$ cat config.mk
export PLATFORM = ihp-sg13g2
export DESIGN_NAME = pc_gen
export DESIGN_NICKNAME = d
export VERILOG_FILES = /design/src/rtl/pc_gen_pkg.sv /design/src/rtl/pc_gen_return_stack.sv /design/src/rtl/sign_extend.sv /design/src/rtl/pc_gen.sv
export SDC_FILE = /design/constraint.sdc
export NUM_CORES = 1
export LEC_CHECK = 0
export BUFFER_PORTS_ARGS = -buffer_cell sg13g2_buf_2
export CAP_MARGIN = 0
export CORE_MARGIN = 22
export CORE_UTILIZATION = 50
export DETAILED_ROUTE_END_ITERATION = 8
export HOLD_SLACK_MARGIN = 0.15
export PLACE_DENSITY_LB_ADDON = 0.1
export SLEW_MARGIN = 20
export SYNTH_ARGS = -nofsm -noshare
export SYNTH_HDL_FRONTEND = slang
export SYNTH_SLANG_ARGS = --single-unit
$ cat constraint.sdc
create_clock -name clk -period 9.6 [get_ports clk]
set_input_delay 1.92 -clock clk [delete_from_list [all_inputs] [get_ports clk]]
set_output_delay 1.92 -clock clk [all_outputs]
set_load 0.05 [all_outputs]
$ cat src/rtl/pc_gen_pkg.sv
// Shared fetch-side constants and types.
// Defaults for the PC generator and its next-PC source encoding.
package pc_gen_pkg;

  localparam int unsigned PC_INCR        = 4;
  localparam int unsigned B_OFFSET_MSB   = 23;
  localparam int unsigned B_OFFSET_LSB   = 0;
  localparam int unsigned B_OFFSET_SHIFT = 2;
  localparam int unsigned RESET_VECTOR   = 32'h0000_0000;

  typedef enum logic [2:0] {
    SEL_RESET,
    SEL_REDIR,
    SEL_HOLD,
    SEL_POP,
    SEL_MISS,
    SEL_BRANCH,
    SEL_SEQ
  } pc_sel_e;

  // Priority order of next-PC sources.
  function automatic pc_sel_e pc_select(
    input logic reset,
    input logic redirect,
    input logic stall,
    input logic ret,
    input logic ras_empty,
    input logic branch
  );
    if (reset)         return SEL_RESET;
    else if (redirect) return SEL_REDIR;
    else if (stall)    return SEL_HOLD;
    else if (ret)      return ras_empty ? SEL_MISS : SEL_POP;
    else if (branch)   return SEL_BRANCH;
    else               return SEL_SEQ;
  endfunction

endpackage

$ cat src/rtl/pc_gen_return_stack.sv
// Circular return-address stack.
// A push when full overwrites the oldest entry.
module return_stack #(
  parameter int unsigned WIDTH = 32,
  parameter int unsigned DEPTH = 4,
  localparam int unsigned PTR_W = $clog2(DEPTH),
  localparam int unsigned CNT_W = $clog2(DEPTH + 1)
) (
  input  logic             clk,
  input  logic             clear,
  input  logic             push,
  input  logic             pop,
  input  logic [WIDTH-1:0] din,
  output logic [WIDTH-1:0] top,
  output logic [CNT_W-1:0] count,
  output logic             empty
);

  logic [WIDTH-1:0] mem_q [DEPTH];
  logic [PTR_W-1:0] ptr_q;
  logic [PTR_W-1:0] ptr_inc;
  logic [PTR_W-1:0] ptr_dec;
  logic [CNT_W-1:0] cnt_q;

  // ptr_q is the next write slot; the top sits one below it.
  always_comb begin
    ptr_inc = (ptr_q == PTR_W'(DEPTH - 1)) ? '0 : ptr_q + 1'b1;
    ptr_dec = (ptr_q == '0) ? PTR_W'(DEPTH - 1) : ptr_q - 1'b1;
  end

  // Entry storage; a push with a pop replaces the top in place.
  always_ff @(posedge clk) begin
    if (!clear && push) begin
      if (pop) mem_q[ptr_dec] <= din;
      else     mem_q[ptr_q]   <= din;
    end
  end

  // Pointer and saturating occupancy count.
  always_ff @(posedge clk) begin
    if (clear) begin
      ptr_q <= '0;
      cnt_q <= '0;
    end else if (push && pop) begin
      ptr_q <= ptr_q;
      cnt_q <= cnt_q;
    end else if (push) begin
      ptr_q <= ptr_inc;
      if (cnt_q != CNT_W'(DEPTH)) cnt_q <= cnt_q + 1'b1;
    end else if (pop && cnt_q != '0) begin
      ptr_q <= ptr_dec;
      cnt_q <= cnt_q - 1'b1;
    end
  end

  assign top   = mem_q[ptr_dec];
  assign count = cnt_q;
  assign empty = (cnt_q == '0);

endmodule

$ cat src/rtl/sign_extend.sv
// Shared sign extender.
// Replicates the input MSB up to the output width.
module sign_extend #(
  parameter int unsigned IN  = 24,
  parameter int unsigned OUT = 32
) (
  input  logic [IN-1:0]  din,
  output logic [OUT-1:0] dout
);

  assign dout = {{(OUT-IN){din[IN-1]}}, din};

endmodule

$ cat src/rtl/pc_gen.sv
// Fetch program-counter generator.
// Sequential, branch, call/return and redirect targets.
module pc_gen
  import pc_gen_pkg::*;
#(
  parameter int unsigned ADDR_W       = 32,
  parameter int unsigned OFFSET_W     =
    pc_gen_pkg::B_OFFSET_MSB - pc_gen_pkg::B_OFFSET_LSB + 1,
  parameter int unsigned OFFSET_SHIFT = pc_gen_pkg::B_OFFSET_SHIFT,
  parameter int unsigned PC_INCR      = pc_gen_pkg::PC_INCR,
  parameter logic [ADDR_W-1:0] RESET_PC =
    ADDR_W'(pc_gen_pkg::RESET_VECTOR),
  parameter int unsigned RAS_DEPTH    = 4
) (
  input  logic              clk,
  input  logic              reset,
  input  logic              stall,
  input  logic              branch,
  input  logic              link,
  input  logic              ret,
  input  logic              redirect,
  input  logic [ADDR_W-1:0] redirect_pc,
  input  logic [31:0]       inst,
  output logic [ADDR_W-1:0] pc,
  output logic [ADDR_W-1:0] pc_next,
  output logic [ADDR_W-1:0] link_addr,
  output logic              ras_empty,
  output logic              ret_miss
);

  localparam int unsigned CNT_W = $clog2(RAS_DEPTH + 1);

  logic [ADDR_W-1:0] pc_q;
  logic [ADDR_W-1:0] pc_d;
  logic [ADDR_W-1:0] link_q;
  logic              miss_q;
  logic              miss_d;
  logic [ADDR_W-1:0] seq;
  logic [ADDR_W-1:0] off_ext;
  logic [ADDR_W-1:0] br_tgt;
  logic [ADDR_W-1:0] ras_top;
  logic [CNT_W-1:0]  ras_cnt;
  logic              ras_emp;
  logic              push;
  logic              pop;
  pc_sel_e           sel;

  generate
    if (OFFSET_W < 32) begin : g_inst_hi
      logic unused_inst_hi;
      assign unused_inst_hi = ^inst[31:OFFSET_W];
    end
  endgenerate

  sign_extend #(
    .IN  (OFFSET_W),
    .OUT (ADDR_W)
  ) u_sext (
    .din  (inst[OFFSET_W-1:0]),
    .dout (off_ext)
  );

  return_stack #(
    .WIDTH (ADDR_W),
    .DEPTH (RAS_DEPTH)
  ) u_ras (
    .clk   (clk),
    .clear (reset),
    .push  (push),
    .pop   (pop),
    .din   (seq),
    .top   (ras_top),
    .count (ras_cnt),
    .empty (ras_emp)
  );

  // Candidate targets and the next-PC select.
  always_comb begin
    seq    = pc_q + ADDR_W'(PC_INCR);
    br_tgt = seq + (off_ext << OFFSET_SHIFT);
    sel    = pc_select(reset, redirect, stall,
                       ret, ras_emp, branch);
    push   = (sel == SEL_BRANCH) && link;
    pop    = (sel == SEL_POP);
    miss_d = (sel == SEL_MISS);
    pc_d   = seq;
    unique case (sel)
      SEL_RESET:  pc_d = RESET_PC;
      SEL_REDIR:  pc_d = redirect_pc;
      SEL_HOLD:   pc_d = pc_q;
      SEL_POP:    pc_d = ras_top;
      SEL_MISS:   pc_d = seq;
      SEL_BRANCH: pc_d = br_tgt;
      SEL_SEQ:    pc_d = seq;
      default:    pc_d = seq;
    endcase
  end

  // PC, link address and return-miss registers.
  always_ff @(posedge clk) begin
    pc_q   <= pc_d;
    miss_q <= miss_d;
    if (reset)     link_q <= '0;
    else if (push) link_q <= seq;
  end

  assign pc        = pc_q;
  assign pc_next   = pc_d;
  assign link_addr = link_q;
  assign ras_empty = (ras_cnt == '0);
  assign ret_miss  = miss_q;

endmodule

==> reports/summary.txt, run 1 <==
Post-synthesis simple-gate area fraction = 0.190
# diodes = 0
CP Launch Type = primary input
Starting Density = 0.510
Failing checks = max-fanout violations
Cell count of the worst hold path = 2
Number of setup buffers added after CTS = 0
Global-route wire length before repair = 75,000 um
Leakage power = 1170 nW
CTS buffer count = 49
Wirelength, routed = 48,400 um
P&R area growth vs syn = 18.8%
Worst-margin pin slew = 0.619 ns
Metal4 routed WL = 1320 um
Fin crit period = 6.99 ns
Unique masters post-synth = 37
Internal power = 1.79 mW
Slew headroom = 0.753
Sequential Power Share = 0.518
Prevailing post-synth register cell = dfrbpq_1
Final Slew Violations = 0
GP Congestion = 0.532
Cells after synthesis = 1,346
Port Buf Inserts = 160
Syn. warnings = 1
Combinational Power Share = 0.155
Core area = 42,400 um2
Largest area contributor in the netlist = dfrbpq_1
Psw = 0.535 mW
Synth area leaders = dfrbpq_1 (45%), o21ai_1 (6.8%), mux4_1 (5.8%)
Metal2 WL = 24,800 um
Worst reg2reg path depth = 13
GRT Residual Overflow = 0
GRT Metal2 Usage = 0.242
Metal3 Track Usage GR = 0.164
Routed Antenna Nets = 0
CP required = 7.68 ns
Hold path startpoint = u_ras.mem_q[2][28]$_DFFE_PP_
Clk pwr share = 0.327
Placed instance area = 24,200 um2
Maximum VDD drop = 0.00193 V
Top-level port count = 169
Dpl cells = 1,686
Filler instances = 2,303
Root buffer cell = buf_8
Synth Register Bits = 198
Layout cell share with drive strength beyond 1 = 0.126
Tap cells = 0
Sequential area share after synthesis = 0.448
Worst-path maximum fanout = 6
Average routed wire per standard cell = 27.8 um
Clock transition at path regs = 0.03 ns
Worst Path Arrival = 5.07 ns
Row count = 54
Avg Inst Size Synth = 16.1 um2
Max Cap Viol = 0
RR Startpoint = pc[8]$_DFF_P_
Final Cell Area = 25,700 um2
GRT busiest layer = Metal2
Hold Path Class = register to register
Switching share of power = 0.231
CTS resizes = 0
Mapped cell area = 21,700 um2
Total power = 2.32 mW
CTS tree = built
Die area = 63,500 um2
Outcome = finished with violations
Xor-xnor portion of the synthesized cell area = 0.0577
Crit path kind = primary input to output pin
Highest clock rate = 143 MHz
Largest net degree at the start of global routing = 17
Worst-Skew Late Latency = 0.37 ns
Largest family of logic cells by synthesized area = simple AND/OR/NAND/NOR gates
Final setup violation count = 0
Post-Route Setup TNS = 0 ns
Most frequent cells in the layout = dfrbpq_1 (198), tiehi (198), o21ai_1 (162), buf_2 (160), nand2_1 (145)
CTS max path bufs = 3
First DRT Iteration DRCs = 553
Number of global-route vias before repair = 10,707
Die Wd = 252 um
DR pass1 iterations = 4
Hold Path Sink = u_ras.mem_q[2][28]$_DFFE_PP_
Post-Layout Cell Count = 1,741
Initial antenna violation count = 0
Mux contribution to synthesized area = 0.0841
Worst reg2reg setup slack = 5.74 ns
Post-DP HPWL = 38,700 um
Worst Skew = 0.00816 ns
Hold Vio Cnt, Final = 0
Pwr Density = 90.3 nW/um2
Metal4 Use GR = 0.00177
Fin nets = 1,808
Via Count = 10,503
Top cell type's share of synthesized area = 0.448
FF-to-FF End = pc[26]$_DFF_P_
Routed wl Metal3 = 22,200 um
RSZ-0062 raised after global routing = false
Detailed-route DRC error count = 0
Clock tree sinks = 198
# hold bufs at CTS = 0
Post-synthesis compound-gate area fraction = 0.149
Gr usage total = 0.0999
Setup crit end kind = output pin
Fin crit share = 0.728
Height of the die = 252 um
Htree depth = 5
Max-fanout violation count = 1
DR vias/cell = 6.03
==> kinds of logic after synthesis <==
kind of cell              count (synthesis)
and+or+nand+nor                         479
AOI/OAI and AO/OA                       324
DFF                                     198
buffers and inverters                   194
xor gates and xnor gates                 86
muxes                                    64
other                                     1
==> registers in the layout, indices dropped and copies added, names as in the netlist <==
signal,flops
u_ras.mem_q,128
ret_miss,1
u_ras.count,3
u_ras.ptr_q,2
pc,32
link_addr,32
==> metrics by stage <==
stage / utilization / hold slack (ns) / worst slack (ns)
2_1_floorplan: - / 0.262 / 3.47
3_3_place_gp: 0.570 / 0.270 / 2.75
3_5_place_dp: 0.570 / 0.276 / 2.70
4_1_cts: 0.606 / 0.284 / 2.68
5_1_grt: 0.606 / 0.300 / 2.33
6_report: 0.606 / 0.279 / 2.61
==> worst max-delay path: stages <==
cell      delay (ns)
buf_2           0.08
nor2_1          0.13
o21ai_1         0.14
nor4_1          0.18
nor4_2          0.14
a221oi_1        0.43
nand3_1         0.38
and4_1          0.18
nor4_2          0.26
o21ai_1         0.17
nand4_1         0.15
nand3_1         0.32
mux4_1          0.30
nand4_1         0.11
buf_2           0.17
==> how the worst max path moves through the flow <==
stage | from | end | slack [ns] | depth (start not counted)
5_1_grt | inst[0] | pc_next[26] | 2.33 | 15
4_1_cts | inst[0] | pc_next[28] | 2.68 | 15
2_1_floorplan | inst[6] | pc_next[26] | 3.47 | 16
6_report | inst[0] | pc_next[26] | 2.61 | 15
3_5_place_dp | inst[0] | pc_next[28] | 2.70 | 15
3_3_place_gp | inst[0] | pc_next[28] | 2.75 | 15
==> power by group through the flow <==
| stage | Combinational (mW) | Sequential [mW] | Clock, mW |
|---|---|---|---|
| floorplan | 0.243 | 1.24 | 0 |
| global placement | 0.353 | 1.21 | 0 |
| detailed placement | 0.356 | 1.21 | 0 |
| CTS | 0.358 | 1.20 | 0.768 |
| global route | 0.394 | 1.21 | 0.802 |
| finish | 0.360 | 1.20 | 0.759 |
==> metal layers <==
layer,vias up,part of all wire
Metal3,206,0.46
Metal2,4839,0.51
Metal5,-,0.00043
Metal4,2,0.027
Metal1,5456,-
==> area by class of cell <==
type / instances / area, um2 / share of cell area
tie: 198 / 1440 / 0.0559
clock inverter: 6 / 32.7 / 0.00127
sequential: 198 / 9700 / 0.377
multi-input combinational: 953 / 10400 / 0.405
inverter: 55 / 299 / 0.0116
clock buffer: 49 / 1500 / 0.0585
timing repair buffer: 282 / 2340 / 0.0909
==> Yosys cell counts, drive strengths merged (28+ instances only) <==
master and number:
inv 55, o21ai 162, buf 139, nor3 46, mux2 31, nand2 145, xnor2 64, nor2 130
nand3 37, mux4 33, nand4 28, dfrbpq 198, a21oi 82, a221oi 31, a22oi 36
Note: power is estimated with default switching activity, not from simulation.
==> inputs of run 2 (changes only) <==
==> constraint.sdc (replaced) <==
create_clock -name clk -period 6.5 [get_ports clk]
set_input_delay 1.3 -clock clk [delete_from_list [all_inputs] [get_ports clk]]
set_output_delay 1.3 -clock clk [all_outputs]
set_load 0.05 [all_outputs]
==> run 2 against run 1 <==
  * The run still ends with max-fanout violations unresolved
  * Count of clock-buffer cells in the layout unchanged
  * Non-clock buffer count increased by 1
  * Combinational power increased by 49%
  * Setup slack got worse by 1.9 ns
  * Clock skew decreased by 0.0011 ns
  * Critical path depth unchanged
  * Core utilization about the same
  * Hold slack about the same
  * First-iteration DRC count decreased by 5.6%
==> reports/summary.txt, run 2 (synthesis results as in run 1) <==
Pwr Density = 133 nW/um2
Register with the most flip-flops = u_ras.mem_q
DR pass1 iterations = 4
Height of the die = 252 um
Hold Path Class = register to register
Slew headroom = 0.762
Gr usage total = 0.0994
Internal power = 2.64 mW
Placed instance area = 24,200 um2
Htree depth = 5
Worst Path Arrival = 4.51 ns
Worst Skew = 0.00706 ns
Die area = 63,500 um2
Switching share of power = 0.231
Starting Density = 0.510
Final Slew Violations = 0
Row count = 54
Fin nets = 1,809
CTS resizes = 0
Metal2 WL = 25,200 um
# diodes = 0
Worst-path maximum fanout = 6
Metal4 routed WL = 989 um
Global-route wire length before repair = 74,400 um
Outcome = finished with violations
Die Wd = 252 um
GRT Residual Overflow = 0
Highest clock rate = 172 MHz
CTS max path bufs = 3
Max reg flops = 128
CTS tree = built
Average routed wire per standard cell = 27.9 um
Total power = 3.43 mW
RSZ-0062 raised after global routing = false
Via Count = 10,489
CTS buffer count = 49
Psw = 0.791 mW
First DRT Iteration DRCs = 522
Root buffer cell = buf_8
Leakage power = 1160 nW
Detailed-route DRC error count = 0
Top-level port count = 169
Setup crit end kind = output pin
Clk pwr share = 0.326
DR vias/cell = 6.02
Post-DP HPWL = 38,800 um
Port Buf Inserts = 160
Tap cells = 0
Combinational Power Share = 0.156
Failing checks = max-fanout violations
Most frequent cells in the layout = dfrbpq_1 (198), tiehi (198), o21ai_1 (162), buf_2 (160), nand2_1 (145)
Maximum VDD drop = 0.00196 V
Number of global-route vias before repair = 10,755
Worst-Skew Late Latency = 0.37 ns
Post-Route Setup TNS = 0 ns
Initial antenna violation count = 0
Fin crit share = 0.894
P&R area growth vs syn = 18.8%
Clock transition at path regs = 0.03 ns
Crit path kind = primary input to output pin
Clock tree sinks = 198
Wirelength, routed = 48,600 um
Largest net degree at the start of global routing = 17
Layout cell share with drive strength beyond 1 = 0.126
Routed wl Metal3 = 22,300 um
Core area = 42,400 um2
# hold bufs at CTS = 0
Worst-margin pin slew = 0.597 ns
Worst hold margin = 0.279 ns
Number of setup buffers added after CTS = 0
CP required = 5.20 ns
CP Launch Type = primary input
Final setup violation count = 0
GP Congestion = 0.530
Final Cell Area = 25,700 um2
Max-fanout violation count = 1
Fin crit period = 5.81 ns
Max Cap Viol = 0
Hold Vio Cnt, Final = 0
Routed Antenna Nets = 0
Sequential Power Share = 0.518
==> run 2: final timing paths <==
path	slack, ns	end	cells past startpoint	from
worst max register to register	2.59	pc[28]$_DFF_P_	13	pc[3]$_DFF_P_
worst min-delay path	0.28	u_ras.mem_q[1][2]$_DFFE_PP_	2	u_ras.mem_q[1][2]$_DFFE_PP_
worst min register to register	0.28	u_ras.mem_q[1][2]$_DFFE_PP_	2	u_ras.mem_q[1][2]$_DFFE_PP_
worst max-delay path	0.69	pc_next[28]	15	inst[0]
==> run 2: power groups by stage <==
stage / Clock, mW / Sequential (mW) / Combinational (mW)
6_report: 1.12 / 1.78 / 0.535
5_1_grt: 1.18 / 1.78 / 0.582
4_1_cts: 1.13 / 1.78 / 0.532
3_5_place_dp: 0 / 1.79 / 0.529
3_3_place_gp: 0 / 1.79 / 0.523
2_1_floorplan: 0 / 1.83 / 0.360
==> run 2: through the flow <==
stage,std cells,worst slack [ns],util
2_1_floorplan,1543,1.61,-
3_3_place_gp,1687,0.899,0.570
3_5_place_dp,1687,0.788,0.570
4_1_cts,1742,0.760,0.606
5_1_grt,1742,0.421,0.606
6_report,1742,0.687,0.606
==> run 2: layout make-up <==
class                      instances  area [um2]
fill                            2320       16700
multi-input combinational        953       10400
sequential                       198        9700
timing repair buffer             283        2340
clock buffer                      49        1500
tie                              198        1440
inverter                          55         299
clock inverter                     6        32.7
==> run 2: layer usage <==
layer / global-route usage / share of wire / up-vias
Metal1: - / - / 5460
Metal2: 0.240 / 0.52 / 4842
Metal3: 0.165 / 0.46 / 182
Metal4: 0.000408 / 0.020 / 5
Metal5: 0 / 0.00045 / -
==> run 2: worst max-delay path, cell delays in order <==
cell and delay (ns):
buf_2 0.08, nor2_1 0.13, o21ai_1 0.17, nor4_1 0.18
nor4_2 0.15, a221oi_1 0.41, nand3_1 0.37, and4_1 0.18
nor4_2 0.26, o21ai_1 0.18, nand4_1 0.14, nand3_1 0.32
mux2_1 0.21, nand4_1 0.22, buf_2 0.22
